File: src/rtl/clk_period_meter.sv
// Measures period and high time of an asynchronous square wave in clk_in cycles.
// Define CLK_PERIOD_METER_DUTY_EN to build the fall path and high_time output.
module clk_period_meter #(
  parameter int unsigned SYNC_STAGES = 2,
  parameter int unsigned CNT_WIDTH   = 32,
  parameter int unsigned TIMEOUT_MAX = 1000000,
  parameter int unsigned LOCK_TOL    = 2,
  parameter int unsigned LOCK_COUNT  = 4
) (
  input  logic                 clk_in,
  input  logic                 rstn,
  input  logic                 sig_in,
  input  logic                 clr,
  output logic [CNT_WIDTH-1:0] period,
  output logic [CNT_WIDTH-1:0] high_time,
  output logic                 meas_valid,
  output logic                 locked,
  output logic                 timeout
);

  localparam int MW = $clog2(LOCK_COUNT + 1);
  localparam int W1 = CNT_WIDTH + 1;
  localparam logic [CNT_WIDTH-1:0] TMAX = CNT_WIDTH'(TIMEOUT_MAX);
  localparam logic [MW-1:0]        LCNT = MW'(LOCK_COUNT);

  typedef enum logic [1:0] {
    IDLE,
    MEASURE,
    TMO
  } state_t;

  logic [SYNC_STAGES-1:0] r_sync;
  logic                   r_s_d;
  logic                   w_s;
  logic                   w_rise;

  state_t                 r_state;
  logic [CNT_WIDTH-1:0]   r_cnt;
  logic [CNT_WIDTH-1:0]   r_prev;
  logic [CNT_WIDTH-1:0]   r_period;
  logic [MW-1:0]          r_match;
  logic                   r_seeded;
  logic                   r_valid;
  logic                   r_locked;
  logic                   r_tmo;

  logic [W1-1:0]          w_a;
  logic [W1-1:0]          w_b;
  logic [W1-1:0]          w_diff;
  logic [MW-1:0]          w_match_nxt;

  always_ff @(posedge clk_in or negedge rstn) begin
    if (!rstn) begin
      r_sync <= '0;
      r_s_d  <= 1'b0;
    end else begin
      r_sync <= {r_sync[SYNC_STAGES-2:0], sig_in};
      r_s_d  <= r_sync[SYNC_STAGES-1];
    end
  end

  assign w_s    = r_sync[SYNC_STAGES-1];
  assign w_rise = w_s & ~r_s_d;

  assign w_a    = {1'b0, r_cnt};
  assign w_b    = {1'b0, r_prev};
  assign w_diff = (w_a >= w_b) ? (w_a - w_b) : (w_b - w_a);

  // the seeding measurement never scores a match
  always_comb begin
    w_match_nxt = '0;
    if (r_seeded && (w_diff <= W1'(LOCK_TOL))) begin
      if (r_match == LCNT)
        w_match_nxt = r_match;
      else
        w_match_nxt = r_match + MW'(1);
    end
  end

`ifdef CLK_PERIOD_METER_DUTY_EN
  logic                 w_fall;
  logic [CNT_WIDTH-1:0] r_hlatch;
  logic [CNT_WIDTH-1:0] r_high;

  assign w_fall = ~w_s & r_s_d;

  always_ff @(posedge clk_in or negedge rstn) begin
    if (!rstn) begin
      r_hlatch <= '0;
      r_high   <= '0;
    end else if (clr) begin
      r_hlatch <= '0;
      r_high   <= '0;
    end else if (w_rise) begin
      r_hlatch <= '0;
      if (r_state == MEASURE)
        r_high <= (r_hlatch != '0) ? r_hlatch : r_cnt;
    end else if (r_state == MEASURE && w_fall) begin
      r_hlatch <= r_cnt;
    end
  end

  assign high_time = r_high;
`else
  assign high_time = '0;
`endif

  always_ff @(posedge clk_in or negedge rstn) begin
    if (!rstn) begin
      r_state  <= IDLE;
      r_cnt    <= '0;
      r_prev   <= '0;
      r_period <= '0;
      r_match  <= '0;
      r_seeded <= 1'b0;
      r_valid  <= 1'b0;
      r_locked <= 1'b0;
      r_tmo    <= 1'b0;
    end else begin
      r_valid <= 1'b0;
      if (clr) begin
        r_state  <= IDLE;
        r_cnt    <= '0;
        r_period <= '0;
        r_match  <= '0;
        r_seeded <= 1'b0;
        r_locked <= 1'b0;
        r_tmo    <= 1'b0;
      end else if (w_rise) begin
        r_cnt <= CNT_WIDTH'(1);
        if (r_state == MEASURE) begin
          r_period <= r_cnt;
          r_valid  <= 1'b1;
          r_prev   <= r_cnt;
          r_seeded <= 1'b1;
          r_match  <= w_match_nxt;
          r_locked <= (w_match_nxt == LCNT);
        end else begin
          r_state  <= MEASURE;
          r_tmo    <= 1'b0;
          r_seeded <= 1'b0;
          r_match  <= '0;
        end
      end else begin
        if (r_cnt != TMAX)
          r_cnt <= r_cnt + CNT_WIDTH'(1);
        if (r_state != TMO && r_cnt == TMAX) begin
          r_state  <= TMO;
          r_tmo    <= 1'b1;
          r_locked <= 1'b0;
          r_match  <= '0;
        end
      end
    end
  end

  assign period     = r_period;
  assign meas_valid = r_valid;
  assign locked     = r_locked;
  assign timeout    = r_tmo;

endmodule

File: config.mk
export PLATFORM = asap7
export DESIGN_NAME = clk_period_meter
export DESIGN_NICKNAME = d
export VERILOG_FILES = /design/src/rtl/clk_period_meter.sv
export SDC_FILE = /design/constraint.sdc
export NUM_CORES = 1
export LEC_CHECK = 0
export ABC_AREA = 1
export BUFFER_PORTS_ARGS = -buffer_cell BUFx2_ASAP7_75t_R
export CORE_ASPECT_RATIO = 0.7
export CORE_MARGIN = 1
export CORE_UTILIZATION = 35
export CORNER = TC
export DETAILED_ROUTE_END_ITERATION = 7
export SKIP_CTS_REPAIR_TIMING = 1
export SLEW_MARGIN = 20
export SYNTH_ARGS = -nofsm -noshare
export SYNTH_HDL_FRONTEND = slang
export SYNTH_SLANG_ARGS = --single-unit
File: constraint.sdc
# times in ps, capacitances in fF
create_clock -name clk_in -period 760 [get_ports clk_in]
set_input_delay 76 -clock clk_in [delete_from_list [all_inputs] [get_ports clk_in]]
set_output_delay 76 -clock clk_in [all_outputs]
set_load 2 [all_outputs]
==> results.tsv, run 1 <==
stage	metric	value	unit
global_routing	GR Util All Layers	0.09036	
clocking	clock buffer depth	2	
floorplanning	CORE AREA	469.9	µm²
pwr	P per Cell Area	3385	mW/mm²
synth	Mapped Cells	1463	
layout	area grow syn2layout	6.901	%
critical_path	Critical-path top delay cell	DFFASRHQNx1	
synth	post-synthesis instance area	166.1	µm²
critical_path	reg2reg setup slack	125	ps
synth	dominant synthesized flop cell	DFFASRHQNx1	
synth	Post-synth ARST share	1.000	
floorplanning	Die ar.	566.9	µm²
timing	Setup Viol. Count Final	0	
routing	Routed WL	4.231	mm
pwr	Peak supply drop	1.721	mV
synth	Synth Area per Inst	0.1135	µm²
floorplanning	IO Pins	71	
routing	DR vias	12550	
clocking	CTS tree	built	
global_routing	grt ovf	0	
critical_path	Startpoint Class	flip-flop	
routing	final antenna-violating net count	0	
placed_design	hpwl dp	3.572	mm
placed_design	Place WS	138.1	ps
critical_path	arrival time at the worst endpoint	678	ps
layout	# nets final	1591	
floorplanning	initial core utilization	0.3534	
routing	M3 Routed Length	1.806	mm
global_routing	largest net degree at the start of global routing	66	
clocking	clock latency on the worst-skew pair	63	ps
layout	share of layout cells above drive strength 1	0.1491	
critical_path	CP Capture Point	locked	
routing	Initial DRT Pass Iterations	4	
routing	WL M2	1.868	mm
critical_path	critical path capture point type	flip-flop	
routing	Vias/cell	7.138	
timing	worst-margin pin slew	222.5	ps
routing	Routed wire per std cell	2.407	µm
critical_path	WP data required	802	ps
critical_path	CP peak stage delay	83	ps
routing	drt drc	0	
clocking	Clock Sinks	107	
critical_path	worst-path maximum fanout	17	
critical_path	worst-path cell chain	INVx3 -> NAND2x1 -> NAND2x2 -> NOR2x1 -> NAND2x2 -> NOR2x1 -> NAND2x2 -> INVx2 -> NAND2x2 -> NAND2x2 -> NOR2x2 -> BUFx3 -> NAND2x1 -> AOI21x1 -> NOR2x1 -> NAND2x1 -> NOR2x1 -> NAND2x1 -> NOR2x1 -> NAND3x1 -> OAI21x1 -> OAI21x1	
clocking	CTS buffer count	9	
critical_path	Critical Path Source	r_cnt[21]	
clocking	CTS H-tree depth	3	
floorplanning	row count	67	
status	run status	complete, no violations	
synth	sequential fraction of the synthesis area	0.2443	
timing	crit path time final	635.2	ps
layout	antenna cells	0	
critical_path	CP Class	reg -> reg	
pwr	leakage power	152.6	nW
floorplanning	Die Width	28.03	µm
routing	Detail Route M4 WL	501	µm
timing	period utilization	0.8358	
timing	worst setup margin	124.8	ps
timing	Pins Over Slew Limit	0	
clocking	clock slew at reported path FFs	22	ps
synth	Synth cell types	37	
global_routing	first-pass GRT wire length	6.327	mm
placed_design	GP Congestion	0.6398	
routing	First DRT Iteration DRCs	120	
timing	maximum clock rate	1574	MHz
timing	Slew headroom	0.3047	
synth	Yosys Warn Count	1	
timing	sum of negative setup slack	0	ps
placed_design	IO Port Bufs	38	
critical_path	Crit Reg-Reg Startpoint	r_cnt[21]	
floorplanning	die height	20.22	µm
timing	Final Hold Vio Count	0	
critical_path	r2r endpoint	locked	
synth	FF+latch count, synth	107	
job	max-cap violation count	0	
global_routing	vias in the first global route	10990	
critical_path	R2R cell count	22	
timing	Clock Skews	6.691	ps
hold_path	worst hold-check path type	in -> reg	
clocking	Clock Tree Root	BUFx8	
timing	RSZ-0062 raised after global routing	false	
## metrics by stage
| step | utilization | std cells | area [µm²] | hold WS, ps | power (mW) |
|---|---|---|---|---|---|
| 2_1_floorplan | - | 1600 | 172.0 | 46.63 | 0.4371 |
| 3_3_place_gp | 0.3713 | 1740 | 174.5 | 48.44 | 0.4763 |
| 3_5_place_dp | 0.3713 | 1740 | 174.5 | 47.48 | 0.4777 |
| 4_1_cts | 0.3772 | 1756 | 177.2 | 11.11 | 0.5989 |
| 5_1_grt | 0.3778 | 1758 | 177.5 | 8.116 | 0.6231 |
| 6_report | 0.3778 | 1758 | 177.5 | 12.80 | 0.6008 |
## cell usage in the layout (no fill, tap or decap), types with 2 or more instances in the layout
cell type,count
BUFx3,9
NAND2x1,213
NOR2x2,11
NOR3x1,9
INVx2,5
AO22x1,10
OAI21x1,109
AND3x1,31
INVx8,3
INVx1,231
NOR2x1,201
OA21x2,31
OA211x2,2
AND2x2,49
BUFx2,37
AO21x1,104
XOR2x2,37
BUFx8,9
NAND2x2,11
AOI211x1,3
OR2x2,3
DFFASRHQNx1,107
FAx1,2
AOI221x1,2
AND4x1,4
TIEHIx1,107
XNOR2x2,22
NAND3x1,25
AND5x1,5
AOI21x1,150
BUFx6f,2
TIELOx1,32
OR3x1,5
## cells in the mapped netlist, types with 2 or more instances
cell type | number | area (µm²)
INVx1 | 231 | 10.10
NAND2x1 | 213 | 18.63
NOR2x1 | 201 | 17.58
AOI21x1 | 150 | 17.50
OAI21x1 | 109 | 12.71
DFFASRHQNx1 | 107 | 40.56
AO21x1 | 104 | 9.098
BUFx2 | 56 | 4.082
AND2x2 | 49 | 4.287
XOR2x2 | 37 | 5.934
AND3x1 | 31 | 2.712
OA21x2 | 31 | 3.164
NAND3x1 | 25 | 4.010
XNOR2x2 | 22 | 3.528
BUFx3 | 12 | 1.050
NAND2x2 | 11 | 1.604
NOR2x2 | 11 | 1.604
AO22x1 | 10 | 1.312
NOR3x1 | 9 | 1.443
AND5x1 | 5 | 0.5832
INVx2 | 5 | 0.2916
OR3x1 | 5 | 0.4374
AND4x1 | 4 | 0.4082
BUFx6f | 4 | 0.5832
AOI211x1 | 3 | 0.5249
OR2x2 | 3 | 0.2624
AOI221x1 | 2 | 0.4082
BUFx4f | 2 | 0.2333
FAx1 | 2 | 0.4082
OA211x2 | 2 | 0.2333
## metal layers
layer | vias up | GRT usage | share of wire
M7 | - | 0 | 0
M6 | 0 | 0 | 0
M5 | 0 | 0.01090 | 0.013
M4 | 77 | 0.03496 | 0.12
M3 | 747 | 0.1565 | 0.43
M2 | 7019 | 0.2407 | 0.44
M1 | 4706 | - | -
## layout make-up
class,instances,area (µm²)
Tap cell,168,4.899
Fill cell,2437,292.4
Clock buffer,10,1.779
Tie cell,139,6.080
Clock inverter,6,0.9623
Sequential cell,107,40.56
Multi-Input combinational cell,1043,109.0
Timing Repair Buffer,48,3.776
Inverter,237,10.47
## power breakdown
part | leakage [nW] | switching, mW | internal, mW
registers | 15.4 | 0.00886 | 0.102
logic | 134 | 0.238 | 0.131
clock network | 3.47 | 0.0682 | 0.0522
## state kept, by name (all words and copies together) (netlist names)
register and flops:
locked 1, meas_valid 1, period 32, r_cnt 32
r_match 3, r_prev 32, r_s_d 1, r_seeded 1
r_state 2, r_sync 2
## critical path, delay by kind of cell, from the launching register on
family                 cells  cell delay (ps)
flip-flops                 1               83
AO/OA/AOI/OAI              3               55
buffers and inverters      3               92
AND/OR/NAND/NOR           16              366
## how the worst min path moves through the flow
| stage | startpoint | to | slack (ps) | depth (start not counted) |
|---|---|---|---|---|
| final | sig_in | r_sync[0] | 13 | 1 |
| after global routing | sig_in | r_sync[0] | 8 | 1 |
| after CTS | sig_in | r_sync[0] | 11 | 1 |
| after detailed placement | r_sync[0] | r_sync[1] | 47 | 1 |
| after global placement | r_sync[0] | r_sync[1] | 48 | 1 |
| after floorplan | r_sync[0] | r_sync[1] | 47 | 1 |
## logic make-up after synthesis
family | share of synthesized area
simple gates | 0.3226
compound gates | 0.2725
other cells | 0.0005268
flops | 0.2443
xor+xnor | 0.05804
buf+inv | 0.09887
fa+ha+maj | 0.003249
Power figures use the tool's default switching activity.
==> inputs of run 2 (changes only) <==
==> constraint.sdc (replaced) <==
# times in ps, capacitances in fF
create_clock -name clk_in -period 560 [get_ports clk_in]
set_input_delay 56 -clock clk_in [delete_from_list [all_inputs] [get_ports clk_in]]
set_output_delay 56 -clock clk_in [all_outputs]
set_load 2 [all_outputs]
==> run 2 against run 1 <==
Core utilization grew 1.5 points; register-to-register slack lost 110 ps; die area is the same.
==> results.tsv, run 2 (same netlist as run 1, synthesis figures left out) <==
stage	metric	value	unit	change
layout	# nets final	1665		+4.7%
global_routing	M2 GRT Util	0.2482		+0.007458
timing	maximum clock rate	1837	MHz	+17%
critical_path	Bufs and invs on worst path	1		-2
global_routing	M4 global-route usage	0.02692		-0.008030
timing	Fin Hold WS	3.612	ps	-9.186 ps
pwr	share of power burned in registers	0.180		-0.005
timing	worst-margin pin slew	203.0	ps	-19.45 ps
pwr	P per Cell Area	4479	mW/mm²	+32%
placed_design	GP Congestion	0.6312		-1.3%
floorplanning	die height	20.22	µm	unchanged
layout	commonest cells after routing, fill and taps aside	INVx1 (231), NAND2x1 (212), NOR2x1 (201), AOI21x1 (150), OAI21x1 (109)		
critical_path	critical path capture point type	flip-flop		
critical_path	reg2reg setup slack	16	ps	-109 ps
clocking	CTS H-tree depth	3		unchanged
routing	Routed wire per std cell	2.349	µm	-2.4%
job	max-cap violation count	0		unchanged
routing	final antenna-violating net count	0		unchanged
critical_path	Crit Reg-Reg Startpoint	r_cnt[5]		
global_routing	first-pass GRT wire length	6.382	mm	+0.87%
layout	final core occ	0.3925		+0.01468
pwr	overall power	826.0	µW	+37%
routing	Vias/cell	7.031		-1.5%
clocking	CTS buffer count	9		unchanged
hold_path	worst hold-check path type	in -> async		
clocking	Clock Tree Root	BUFx8		
clocking	clock latency on the worst-skew pair	61	ps	about the same
floorplanning	CORE AREA	469.9	µm²	unchanged
floorplanning	IO Pins	71		unchanged
clocking	clock buffer depth	2		unchanged
placed_design	Inst Count DP	1797		+3.3%
global_routing	grt ovf	0		unchanged
routing	DR vias	12880		+2.6%
pwr	leakage power	167.5	nW	+9.8%
pwr	clock share of power	0.196		-0.004
critical_path	Startpoint Class	flip-flop		
status	run status	complete, no violations		
global_routing	largest net degree at the start of global routing	57		-14%
clocking	Clock Sinks	107		unchanged
timing	Final Hold Vio Count	0		unchanged
layout	share of layout cells above drive strength 1	0.1875		+0.03844
critical_path	arrival time at the worst endpoint	596	ps	-82 ps
routing	drt drc	0		unchanged
critical_path	Critical-path top delay cell	DFFASRHQNx1		
routing	First DRT Iteration DRCs	205		+71%
global_routing	M3 Resource Use GR	0.1588		+0.002315
global_routing	vias in the first global route	11100		+0.94%
floorplanning	initial core utilization	0.3534		unchanged
critical_path	CP Class	reg -> reg		
layout	antenna cells	0		unchanged
clocking	CTS tree	built		
placed_design	hpwl dp	3.659	mm	+2.4%
critical_path	worst-path cell chain	XOR2x2 -> NOR2x1 -> NAND2x1 -> NOR2x1 -> NAND3x1 -> NOR2x1 -> NOR2x1 -> BUFx4f -> AND3x1 -> NOR2x1 -> NOR2x1 -> NOR2x1 -> AND2x2 -> NAND3x1 -> NOR3x1 -> NAND3x1 -> OAI21x1		
layout	fin cells	1832		+4.2%
floorplanning	Die ar.	566.9	µm²	unchanged
timing	sum of negative setup slack	0	ps	unchanged
timing	RSZ-0062 raised after global routing	false		
timing	Clock Skews	5.639	ps	-1.052 ps
critical_path	r2r endpoint	r_match[1]		
clocking	clock slew at reported path FFs	24	ps	+2 ps
critical_path	R2R cell count	17		-23%
critical_path	CP most frequent cell	NOR2x1		
layout	area grow syn2layout	11.05	%	
timing	Setup Viol. Count Final	0		unchanged
global_routing	GRT busiest layer	M2		
timing	Slew headroom	0.3655		+0.06079
pwr	Peak supply drop	2.095	mV	+22%
placed_design	IO Port Bufs	38		unchanged
pwr	Psw	429.0	µW	+36%
timing	crit path time final	544.3	ps	-90.88 ps
pwr	Switching Share	0.5194		-0.005522
pwr	part of the power in combinational logic	0.625		+0.010
floorplanning	row count	67		unchanged
layout	commonest non-fill, non-tap cell in the layout	INVx1		
critical_path	worst-path maximum fanout	21		+4
critical_path	CP peak stage delay	83	ps	about the same
critical_path	Top delay family on crit path	simple AND/OR/NAND/NOR gates		
routing	Initial DRT Pass Iterations	4		unchanged
floorplanning	Die Width	28.03	µm	unchanged
global_routing	GR Util All Layers	0.09093		+0.0005703
pwr	P_int	396.9	µW	+39%
critical_path	WP data required	611	ps	-191 ps
routing	Routed WL	4.304	mm	+1.7%
timing	Pins Over Slew Limit	0		unchanged
timing	period utilization	0.9720		+0.1362
==> run 2: changes by cell type in the layout (fill, tap and decap cells not counted), moves of 2 or more <==
| cell | delta |
|---|---|
| CKINVDCx6p67 | +2 |
| BUFx3 | +69 |
| INVx8 | -2 |
| BUFx2 | +2 |
| BUFx6f | +3 |
==> run 2: stage by stage <==
step | setup WS, ps | cell area [µm²]
floorplan | 44.41 | 172.0
global placement | -1.966 | 179.7
detailed placement | -1.992 | 179.7
CTS | 0.8591 | 182.6
global route | 0.1532 | 184.4
finish | 15.66 | 184.4
==> run 2: power groups by stage <==
stage,logic (mW),clock network [mW],registers (mW)
after detailed placement,0.505,0,0.153
after CTS,0.507,0.165,0.149
after floorplan,0.442,0,0.151
after global routing,0.534,0.171,0.149
final,0.516,0.162,0.148
after global placement,0.504,0,0.153
==> run 2: worst reg2reg max path: stages (launching register included) <==
cell,delay (ps)
DFFASRHQNx1,83
XOR2x2,52
NOR2x1,26
NAND2x1,38
NOR2x1,22
NAND3x1,17
NOR2x1,17
NOR2x1,23
BUFx4f,46
AND3x1,50
NOR2x1,19
NOR2x1,19
NOR2x1,15
AND2x2,23
NAND3x1,21
NOR3x1,27
NAND3x1,24
OAI21x1,12
==> run 2: area by class of cell <==
cell class / instances / area (µm²)
clock buffers: 11 / 1.852
clock inverters: 5 / 1.064
fillers: 2392 / 285.5
inverters: 237 / 10.47
multi-input cells: 1043 / 109.0
flip-flops and latches: 107 / 40.56
well taps: 168 / 4.899
tie cells: 139 / 6.080
repair buffers: 122 / 10.44
==> run 2: worst max-delay path by stage <==
stage               from    endpoint  slack, ps  depth (start not counted)
2_1_floorplan   r_cnt[1]   r_cnt[29]         44                         19
3_5_place_dp    r_cnt[4]      locked         -2                         19
4_1_cts         r_cnt[4]  r_match[1]        0.9                         17
5_1_grt        r_cnt[12]  r_match[1]        0.2                         17
6_report        r_cnt[5]  r_match[1]         16                         17
3_3_place_gp    r_cnt[4]      locked         -2                         18
==> run 2: metal layers <==
metal  vias to the layer above  share of wire  routed length [µm]
M5                           0          0.013                  55
M7                           -              0                   0
M2                        7139           0.44                1893
M4                          77           0.12                 514
M3                         810           0.43                1840
M6                           0              0                   0
M1                        4855              -                   -
